--- src/rtl/spi_arb_pkg.sv ---
// Shared types and defaults for the SPI request arbiter: FSM state encoding,
// default sizing, and a one-hot to index helper.
package spi_arb_pkg;

   localparam int N_REQ_DEF       = 4;
   localparam int XFER_CYCLES_DEF = 10;

   typedef enum logic [2:0] {
      ST_IDLE  = 3'd0,
      ST_SETUP = 3'd1,
      ST_PULSE = 3'd2,
      ST_WAIT  = 3'd3,
      ST_DONE  = 3'd4
   } arb_state_e;

   function automatic logic [2:0] onehot_to_idx(input logic [7:0] oh);
      logic [2:0] idx;
      idx = '0;
      for (int i = 0; i < 8; i++) begin
         if (oh[i]) idx = 3'(i);
      end
      return idx;
   endfunction

endpackage

--- src/rtl/rr_pick.sv ---
// Combinational round-robin picker: one-hot winner is the first set request
// bit at or after ptr, wrapping around.
module rr_pick #(
   parameter int N  = 4,
   parameter int PW = (N > 1) ? $clog2(N) : 1
) (
   input  logic [N-1:0]  req,
   input  logic [PW-1:0] ptr,
   output logic [N-1:0]  winner,
   output logic          valid
);

   logic [2*N-1:0] rot_req;
   logic [2*N-1:0] win_dbl;
   logic [N-1:0]   first;

   // Rotate so ptr sits at bit 0, isolate the lowest set bit, rotate back.
   assign rot_req = {req, req} >> ptr;
   assign first   = rot_req[N-1:0] & (~rot_req[N-1:0] + 1'b1);
   assign win_dbl = {first, first} << ptr;
   assign winner  = win_dbl[2*N-1:N];
   assign valid   = |req;

endmodule

--- src/rtl/spi_request_arbiter.sv ---
// Round-robin scheduler sharing one SPI master among N_REQ requesters; runs a
// fixed-length transfer window per grant and returns the received byte.
module spi_request_arbiter
   import spi_arb_pkg::*;
#(
   parameter int N_REQ       = N_REQ_DEF,
   parameter int XFER_CYCLES = XFER_CYCLES_DEF
) (
   input  logic                 clk,
   input  logic                 reset,
   input  logic [N_REQ-1:0]     req,
   input  logic [2*N_REQ-1:0]   req_ss,
   input  logic [8*N_REQ-1:0]   req_data,
   output logic [N_REQ-1:0]     grant,
   output logic [N_REQ-1:0]     done,
   output logic [7:0]           rx_data,
   output logic                 busy,
   output logic                 start,
   output logic [1:0]           slaveSelect,
   output logic [7:0]           masterDataToSend,
   input  logic [7:0]           masterDataReceived
);

   localparam int PW = $clog2(N_REQ);
   localparam int CW = $clog2(XFER_CYCLES + 1);

   arb_state_e       state;
   logic [PW-1:0]    ptr;
   logic [PW-1:0]    owner;
   logic [PW-1:0]    win_idx;
   logic [CW-1:0]    cnt;
   logic [N_REQ-1:0] win_oh;
   logic             win_vld;
   logic [1:0]       ss_arr   [N_REQ];
   logic [7:0]       data_arr [N_REQ];

   for (genvar g = 0; g < N_REQ; g++) begin : g_unpack
      assign ss_arr[g]   = req_ss[2*g+1:2*g];
      assign data_arr[g] = req_data[8*g+7:8*g];
   end

   rr_pick #(.N(N_REQ), .PW(PW)) u_pick (
      .req    (req),
      .ptr    (ptr),
      .winner (win_oh),
      .valid  (win_vld)
   );

   assign win_idx = PW'(onehot_to_idx(8'(win_oh)));

   always_ff @(posedge clk) begin
      if (!reset) begin
         state            <= ST_IDLE;
         ptr              <= '0;
         owner            <= '0;
         cnt              <= '0;
         grant            <= '0;
         rx_data          <= '0;
         slaveSelect      <= '0;
         masterDataToSend <= '0;
      end else begin
         case (state)
            ST_IDLE: begin
               if (win_vld) begin
                  grant            <= win_oh;
                  owner            <= win_idx;
                  slaveSelect      <= ss_arr[win_idx];
                  masterDataToSend <= data_arr[win_idx];
                  // No slave selected: skip the bus entirely and report zero.
                  if (ss_arr[win_idx] == 2'd0) begin
                     rx_data <= 8'h00;
                     state   <= ST_DONE;
                  end else begin
                     state   <= ST_SETUP;
                  end
               end
            end
            ST_SETUP: state <= ST_PULSE;
            ST_PULSE: begin
               cnt   <= '0;
               state <= ST_WAIT;
            end
            ST_WAIT: begin
               // Capture on the last window cycle so rx_data is valid with done.
               if (cnt == CW'(XFER_CYCLES - 1)) begin
                  rx_data <= masterDataReceived;
                  state   <= ST_DONE;
               end else begin
                  cnt <= cnt + 1'b1;
               end
            end
            ST_DONE: begin
               grant <= '0;
               ptr   <= (owner == PW'(N_REQ - 1)) ? '0 : owner + 1'b1;
               state <= ST_IDLE;
            end
            default: state <= ST_IDLE;
         endcase
      end
   end

   assign busy  = (state != ST_IDLE);
   assign start = (state == ST_PULSE);
   assign done  = (state == ST_DONE) ? grant : '0;

endmodule

--- config.mk ---
export PLATFORM = asap7
export DESIGN_NAME = spi_request_arbiter
export DESIGN_NICKNAME = d
export VERILOG_FILES = /design/src/rtl/spi_arb_pkg.sv /design/src/rtl/rr_pick.sv /design/src/rtl/spi_request_arbiter.sv
export SDC_FILE = /design/constraint.sdc
export NUM_CORES = 1
export LEC_CHECK = 0
export BUFFER_PORTS_ARGS = -buffer_cell BUFx2_ASAP7_75t_R
export CAP_MARGIN = 20
export CORE_ASPECT_RATIO = 1.75
export CORE_MARGIN = 1
export CORE_UTILIZATION = 30
export CORNER = TC
export CTS_CLUSTER_SIZE = 16
export DETAILED_ROUTE_END_ITERATION = 10
export PLACE_DENSITY = 0.52
export SYNTH_ARGS = -nofsm -noshare
export SYNTH_HDL_FRONTEND = slang
export SYNTH_SLANG_ARGS = --single-unit
--- constraint.sdc ---
# times in ps, capacitances in fF
create_clock -name clk -period 430 [get_ports clk]
set_clock_uncertainty 5 [all_clocks]
set_input_delay 86 -clock clk [delete_from_list [all_inputs] [get_ports clk]]
set_output_delay 86 -clock clk [all_outputs]
set_load 10 [all_outputs]
# Yosys cells after proc, flatten, opt, wreduce, memory -nomap -nowiden
# Cells that the tools add are included.
# Widths: inputs -> output; s select.
[word_totals]
in_bits = 54
output_inout_bits = 28
reg_bits = 33
[classes]
n_addsub = 3
n_eq_ne = 10
n_lt_le_gt_ge = 1
shift = 2
mux = 23
n_reduce_logical = 12
bitwise_logic = 3
[ops]
columns = ["operator", "n"]
rows = [
  ["$mux 8", 5],
  ["$bmux 8 s2", 1],
  ["$pmux 4 s2", 2],
  ["$pmux 8 s2", 1],
  ["$mux 4", 3],
  ["$pmux 3 s4", 1],
  ["$mux 2", 5],
  ["$mux 3", 3],
  ["$add 4x1->4 const B", 2],
  ["$reduce_and 2->1", 4],
  ["$shl 8x2->8", 1],
  ["$shr 8x2->4", 1],
  ["$eq 3x2->1 const B", 2],
  ["$ne 2x2->1 const B", 3],
  ["$reduce_bool 2->1", 3],
  ["$and 4x4->4", 1],
  ["$bmux 2 s2", 1],
  ["$eq 4x4->1 const B", 1],
  ["$not 4->4", 1],
  ["$reduce_and 4->1", 1],
  ["$reduce_or 4->1", 1],
  ["$eq 3x1->1 const B", 1],
  ["$eq 3x3->1 const B", 1],
  ["$ge 3x3->1 const B", 1],
  ["other kinds (8)", 8],
]

# Logic depth before layout (Yosys ltp)
# Gate-level depths: netlist of run 1.
[depth]
depth_word = 16
mapped_depth = 9
ltp_nobuf = 7

# Hierarchy
# From an unflattened synthesis of run 1, not the netlist that was laid out.
[unflattened]
cells_unflattened = 247
area_unflattened_um2 = 28.737
[modules_own_cells]
columns = ["module", "area_per_inst_um2", "cells_per_inst", "instances"]
rows = [
  ["spi_request_arbiter", 26.711, 227, 1],
  ["rr_pick", 2.027, 20, 1],
]

# Worst setup path after synthesis of run 1
# No wires, ideal clock.
[synth_path]
path_kind = "input to register"
startpoint = "input req[1]"
endpoint = "register rx_data[0]"
path_stages = 9
required_time_ps = 404.3
arrival_time_ps = 320.6
setup_slack_ps = 83.7
cell_sequence = "BUFx6f > INVx4 > OA211x2 > OAI21x1 > BUFx6f > AO211x2 > AO22x2 > OA211x2 > AO32x2"
[synth_via]
elab_chain_cells = 15
[synth_rtl]
columns = ["item", "line_no", "text"]
rows = [
  ["start: declaration", "spi_request_arbiter.sv:11", "input logic [N_REQ-1:0] req,"],
  ["$shr 8x2->4", "rr_pick.sv:18", "assign rot_req = {req, req} >> ptr;"],
  ["$not 4->4", "rr_pick.sv:19", "assign first = rot_req[N-1:0] & (~rot_req[N-1:0] + 1'b1);"],
  ["$add 4x1->4", "rr_pick.sv:19", ""],
  ["$and 4x4->4", "rr_pick.sv:19", ""],
  ["$shl 8x2->8", "rr_pick.sv:20", "assign win_dbl = {first, first} << ptr;"],
  ["$mux 1", "spi_arb_pkg.sv:20", "if (oh[i]) idx = 3'(i);"],
  ["$mux 2 (2 in a row)", "spi_arb_pkg.sv:20", ""],
  ["$not 2->3 (not written as such)", "spi_request_arbiter.sv:70", "if (ss_arr[win_idx] == 2'd0) begin"],
  ["$bmux 2 s2", "spi_request_arbiter.sv:70", ""],
  ["$mux 2 (not written as such) (2 in a row)", "spi_request_arbiter.sv:70", ""],
  ["$logic_not 2->1", "spi_request_arbiter.sv:70", ""],
  ["$ne 2x2->1 (no line)", "n/a", ""],
  ["$reduce_and 4->1 (no line) (*)", "n/a", ""],
  ["end signal: assignment", "spi_request_arbiter.sv:86", "rx_data <= masterDataReceived;"],
  ["end: declaration", "spi_request_arbiter.sv:16", "output logic [7:0] rx_data,"],
]
# Every way passes the cells marked *; elsewhere a longest branch is shown, timed or not. The select of a mux whose other input is x is not followed.
# A chain may end at the register's enable or synchronous reset.

# Worst setup path in the final report of run 1
[layout_path]
startpoint = "register state[2]"
endpoint = "output start"
[layout_via]
elab_chain_cells = 1
[layout_rtl]
columns = ["item", "line_no", "text"]
rows = [
  ["start: declaration", "spi_request_arbiter.sv:27", "arb_state_e state;"],
  ["start signal: assignment", "spi_request_arbiter.sv:53", "state <= ST_IDLE;"],
  ["start signal: assignment", "spi_request_arbiter.sv:72", "state <= ST_DONE;"],
  ["start signal: assignment", "spi_request_arbiter.sv:74", "state <= ST_SETUP;"],
  ["$eq 3x2->1", "spi_request_arbiter.sv:103", "assign start = (state == ST_PULSE);"],
  ["end: declaration", "spi_request_arbiter.sv:18", "output logic start,"],
]
# Every way passes these cells.

==> results of run 1 <==
through the flow:
stage               worst slack (ps)  std cells
detailed placement              43.9        432
finish                          60.7        440
global placement                48.0        432
floorplan                       83.7        265
CTS                             57.7        440
global route                    49.1        440
worst paths after layout:
kind / to / start / slack [ps] / cells past startpoint
setup / recovery: start / state[2]$_SDFFE_PN0P_ / 61 / 4
hold / removal: rx_data[3]$_SDFFE_PN0P_ / rx_data[3]$_SDFFE_PN0P_ / 64 / 2
setup reg to reg: rx_data[4]$_SDFFE_PN0P_ / ptr[1]$_SDFFE_PN0P_ / 87 / 6
hold reg to reg: rx_data[3]$_SDFFE_PN0P_ / rx_data[3]$_SDFFE_PN0P_ / 64 / 2
logic make-up (layout without fill, tap and decap cells):
logic type	after synthesis	count (layout)	share of synthesized area
AO/OA/AOI/OAI	94	94	0.360
XOR/XNOR	1	1	0.00521
flip-flops	33	33	0.313
AND/OR/NAND/NOR	70	70	0.202
buffers and inverters	67	144	0.120
registers in the layout, indices dropped and copies added (netlist names):
register          count
state                 3
ptr                   2
grant                 4
cnt                   4
slaveSelect           2
owner                 2
masterDataToSend      8
rx_data               8
power groups by stage:
stage                     registers (W)  logic, W  clock network, W
after floorplan                0.000132  0.000166                 0
after global routing           0.000132  0.000207         0.0000702
after CTS                      0.000131  0.000200         0.0000670
after global placement         0.000135  0.000199                 0
final                          0.000131  0.000198         0.0000653
after detailed placement       0.000135  0.000199                 0
critical path, cell delays in order, from the launching register on:
cell and delay [ps]:
DFFHQNx1 71, INVx1 43, OR3x1 49, INVx1 18, BUFx2 40
routing by layer:
layer / track usage / vias to the layer above
M5: 0.0339 / 0
M4: 0.0284 / 44
M1: - / 1069
M6: 0 / 0
M7: 0 / -
M3: 0.119 / 131
M2: 0.106 / 1288
layout by cell type (no fill, tap or decap):
cell / Yosys / final
NAND2x1: 28 / 28
AO32x2: 8 / 8
INVx3: 1 / 3
INVx4: 1 / 1
AO22x2: 1 / 1
OR4x1: 1 / 1
DFFHQNx1: 33 / 33
OA22x2: 1 / 1
OAI21x1: 10 / 10
AND3x1: 8 / 8
XOR2x2: 1 / 1
AO21x1: 18 / 18
INVx1: 51 / 51
AO32x1: 4 / 4
AO211x2: 4 / 4
OR2x2: 2 / 2
OA21x2: 3 / 3
BUFx10: 0 / 1
OR4x2: 1 / 1
AOI21x1: 1 / 1
OR3x1: 6 / 6
BUFx2: 9 / 81
BUFx3: 1 / 1
NOR2x1: 2 / 2
AND4x1: 3 / 3
BUFx4: 0 / 5
BUFx6f: 3 / 1
AND2x2: 19 / 19
OAI22x1: 3 / 3
OA211x2: 39 / 39
AO21x2: 2 / 2
final cells by class:
type / instances / share of cell area
Timing Repair Buffer: 83 / 0.156
Clock inverter: 2 / 0.00371
Tap cell: 98 / 0.0726
Clock buffer: 6 / 0.0182
Sequential cell: 33 / 0.245
Multi-Input combinational cell: 165 / 0.444
Inverter: 53 / 0.0608
==> metrics.cfg, run 1 <==
[placed_design]
routabilityCongestion=0.544
hpwl_um=562
placed_area_um2=38.5
io_buffers=81

[synthesis]
synthDistinctLibCells=30
yosys-top-cells-area=DFFHQNx1, OA211x2, NAND2x1, INVx1, AND2x2
async_flop_share=0
yosysWarnings=1
synthFlopType=DFFHQNx1
yosysTopAreaCell=DFFHQNx1
synth_most_common_cell=INVx1
synth_top_area_frac=0.313
synth_cells=265
syn-cell-area_um2=30.8
syn_nets=319
synth_commonest_cells=INVx1, OA211x2, DFFHQNx1, NAND2x1, AND2x2
yosysSeqAreaShare=0.313
ys_seq_elements=33
avgSynthCellArea_um2=0.116

[pwr]
peakVddDrop_mv=1.51
p_comb_frac=0.502
p_int_w=0.000226
p_clk_frac=0.166
p_per_area_nw_per_um2=10000
switching_share=0.426
seqPwrFrac=0.332
power_leakage_nw=34.0
finalPower_w=0.000393
power.switching_w=0.000168

[layout]
fin_area_um2=39.3
nets=395
fillCellCount=578
layout-drive-gt1-share=0.509
final_core_util=0.391
ff_latch_area_um2=9.62
diodes=0
synthToLayoutAreaGrowth_pct=27.8
multi_input_area_um2=17.5

[clocking]
worstSkewPairLatency_ps=55
clk_pin_slew_ps=21
cts_root_buf=BUFx4
cts_tree=built
cts_resized=0
cts_hold_buffers=0
clk_path_buf_depth=2
htreeDepth=2
cts_inserted_buffers=5
clock_sinks=33
cts_setup_buffers=0

[setup_path]
worstSetupPathType=reg2out
startpoint_type=flop
cp_data_required_time_ps=339
crit_path_max_fanout=10
cp.arrival_ps=278
cp-end-kind=primary output

[detailed_routing]
m2Wirelength_um=223
vias=2532
drt-initial-drc-count=59
post-route-drc-count=0
postRouteAntennaNets=0
route.m3.wl_um=344
wirelength_um=690
via_per_inst=5.75
top_layer=M5
dr.pass1.iters=3
dr_wl_m4_um=72
routedWlPerCell_um=1.57

[grt]
overflow=0
grt_pass1_vias=2502
grt_max_degree=34
track_usage=0.0587
grt_pass1_wl_mm=1.11

[floorplanning]
die_y_um=15.4
ios=82
core_area_um2=101
dieArea_um2=149
die_x_um=9.66
rows=49
initial_core_util=0.306

[timing]
slew_viol_final=0
fmax_mhz=2710
rsz0062_at_grt=no
setup_viol=0
tightest_slew_ps=104
hold_viol_final=0
slew_headroom=0.676
min_period_ps=369
fin_setup_tns_ps=0
period_share=0.859
timing.hold.ws_ps=64.4

[job]
cap_violations=0

[run_status]
status=finished clean

[hold_path]
hold_path.class=reg2reg

Note: power is estimated with default switching activity, not from simulation.
==> inputs of run 2 (changes only) <==
--- a/config.mk
+++ b/config.mk
@@ -7,13 +7,13 @@
 export LEC_CHECK = 0
 export BUFFER_PORTS_ARGS = -buffer_cell BUFx2_ASAP7_75t_R
 export CAP_MARGIN = 20
-export CORE_ASPECT_RATIO = 1.75
+export CORE_ASPECT_RATIO = 2
 export CORE_MARGIN = 1
 export CORE_UTILIZATION = 30
 export CORNER = TC
 export CTS_CLUSTER_SIZE = 16
 export DETAILED_ROUTE_END_ITERATION = 10
-export PLACE_DENSITY = 0.52
+export PLACE_DENSITY = 0.56
 export SYNTH_ARGS = -nofsm -noshare
 export SYNTH_HDL_FRONTEND = slang
 export SYNTH_SLANG_ARGS = --single-unit
==> run 2 against run 1 <==
Effect of this change: via count down 0.16%; final area up 0.93%; combinational power about the same; hold slack better by 0.27 ps; first-iteration DRC count down 24%; maximum frequency up 0.57%; register-to-register slack about the same; clock power up 26%; die area up 0.59%; largest cell class unchanged.
==> metrics.cfg, run 2 (synthesized netlist as in run 1, its figures left out) <==
[setup_path]
r2r_setup_slack_ps=87  ; about the same
r2r_cells=6  ; unchanged
path_cells=INVx1 -> OR3x1 -> INVx1 -> BUFx2
worstSetupPathType=reg2out
startpoint_type=flop
critPathLaunch=state[2]$_SDFFE_PN0P_
r2r_start=ptr[1]$_SDFFE_PN0P_
cp.depth=4  ; unchanged
cp_data_required_time_ps=339  ; about the same
path_buf_inv=3  ; unchanged
crit_path_end=start
cpLargestDelayFamily=buffers and inverters
r2r_end=rx_data[7]$_SDFFE_PN0P_
cp.arrival_ps=276  ; -2 ps
crit_path_max_fanout=10  ; unchanged
cp-end-kind=primary output
cp_slowest_cell=DFFHQNx1
cpMostUsedCell=INVx1
cpPeakStageDelay_ps=71  ; about the same

[timing]
hold_viol_final=0  ; unchanged
setup_viol=0  ; unchanged
slew_viol_final=0  ; unchanged
slew_headroom=0.421  ; -0.255
period_share=0.854  ; -0.00484
tightest_slew_ps=185  ; +81.7 ps
min_period_ps=367  ; -2.08 ps
fmax_mhz=2720  ; +0.57%
rsz0062_at_grt=no
fin_setup_tns_ps=0  ; unchanged

[grt]
overflow=0  ; unchanged
grt_pass1_vias=2540  ; +1.5%
grt_pass1_wl_mm=1.15  ; +3.4%
grt_max_degree=34  ; unchanged
track_usage=0.0597  ; +0.00104

[job]
cap_violations=0  ; unchanged

[pwr]
peakVddDrop_mv=2.08  ; +37%
p_per_area_nw_per_um2=10300  ; +3.3%
power_leakage_nw=34.3  ; +1.1%

[clocking]
cts_root_buf=BUFx4
worstSkewPairLatency_ps=55  ; about the same
htreeDepth=2  ; unchanged
cts_tree=built
cts_resized=0  ; unchanged
cts_setup_buffers=0  ; unchanged
clk_pin_slew_ps=21  ; about the same
clk_path_buf_depth=2  ; unchanged
cts_hold_buffers=0  ; unchanged
clock_sinks=33  ; unchanged
cts_inserted_buffers=5  ; unchanged

[hold_path]
hold_start=state[2]$_SDFFE_PN0P_
hold_path.class=reg2reg

[floorplanning]
die_y_um=16.3  ; +6.0%
initial_core_util=0.308  ; +0.00200
core_area_um2=100  ; -0.65%
ios=82  ; unchanged
rows=52  ; +6.1%
die_x_um=9.16  ; -5.1%
dieArea_um2=150  ; +0.59%

[placed_design]
routabilityCongestion=0.517  ; -5.0%
io_buffers=81  ; unchanged
hpwl_um=576  ; +2.5%

[layout]
multi_input_area_um2=17.5  ; unchanged
ff_latch_area_um2=9.62  ; unchanged
nets=394  ; -0.25%
fillCellCount=558  ; -3.5%
reg_top3=masterDataToSend (8), rx_data (8)
synthToLayoutAreaGrowth_pct=29.0
final_core_util=0.397  ; +0.00620
diodes=0  ; unchanged
final_common_cell=BUFx2
layout-drive-gt1-share=0.507  ; -0.00144
layout_common_cells=BUFx2, INVx1, OA211x2, DFFHQNx1, NAND2x1

[detailed_routing]
post-route-drc-count=0  ; unchanged
dr.pass1.iters=4  ; +1
via_per_inst=5.68  ; -1.3%
routedWlPerCell_um=1.58  ; +1.0%
wirelength_um=705  ; +2.2%
postRouteAntennaNets=0  ; unchanged
vias=2528  ; -0.16%
drt-initial-drc-count=45  ; -24%

[run_status]
status=finished clean

==> run 2: how the worst min path moves through the flow <==
stage,to,slack (ps),cells past startpoint
global placement,rx_data[7]$_SDFFE_PN0P_,64,2
finish,state[1]$_SDFFE_PN0P_,65,1
CTS,rx_data[0]$_SDFFE_PN0P_,65,2
detailed placement,rx_data[0]$_SDFFE_PN0P_,65,2
global route,rx_data[5]$_SDFFE_PN0P_,67,2
floorplan,state[1]$_SDFFE_PN0P_,60,1
==> run 2: cell type report <==
cell class	count	share of cell area
clock buffers	7	0.0268
clock inverters	1	0.00184
inverters	53	0.0602
multi-input cells	165	0.440
flip-flops and latches	33	0.242
well taps	104	0.0764
repair buffers	82	0.152
==> run 2: per-layer routing <==
| layer | track usage | wire length (µm) |
|---|---|---|
| M4 | 0.0196 | 42 |
| M2 | 0.105 | 239 |
| M6 | 0 | 0 |
| M5 | 0.0333 | 51 |
| M3 | 0.132 | 371 |
| M7 | 0 | 0 |
==> run 2: metrics by stage <==
step / total power (W) / std cells / area (µm²) / hold slack (ps) / setup WS (ps)
final: 0.000410 / 445 / 39.7 / 64.7 / 62.7
after CTS: 0.000414 / 445 / 39.7 / 64.8 / 57.5
after detailed placement: 0.000334 / 437 / 38.6 / 64.8 / 43.2
after floorplan: 0.000299 / 265 / 30.8 / 59.9 / 83.7
after global routing: 0.000425 / 445 / 39.7 / 67.1 / 48.2
after global placement: 0.000333 / 437 / 38.6 / 64.2 / 47.3
==> run 2: where the power goes <==
part	internal (W)	switching [W]
sequential	0.000120	0.0000102
combinational	0.0000727	0.000125
clock	0.0000492	0.0000330
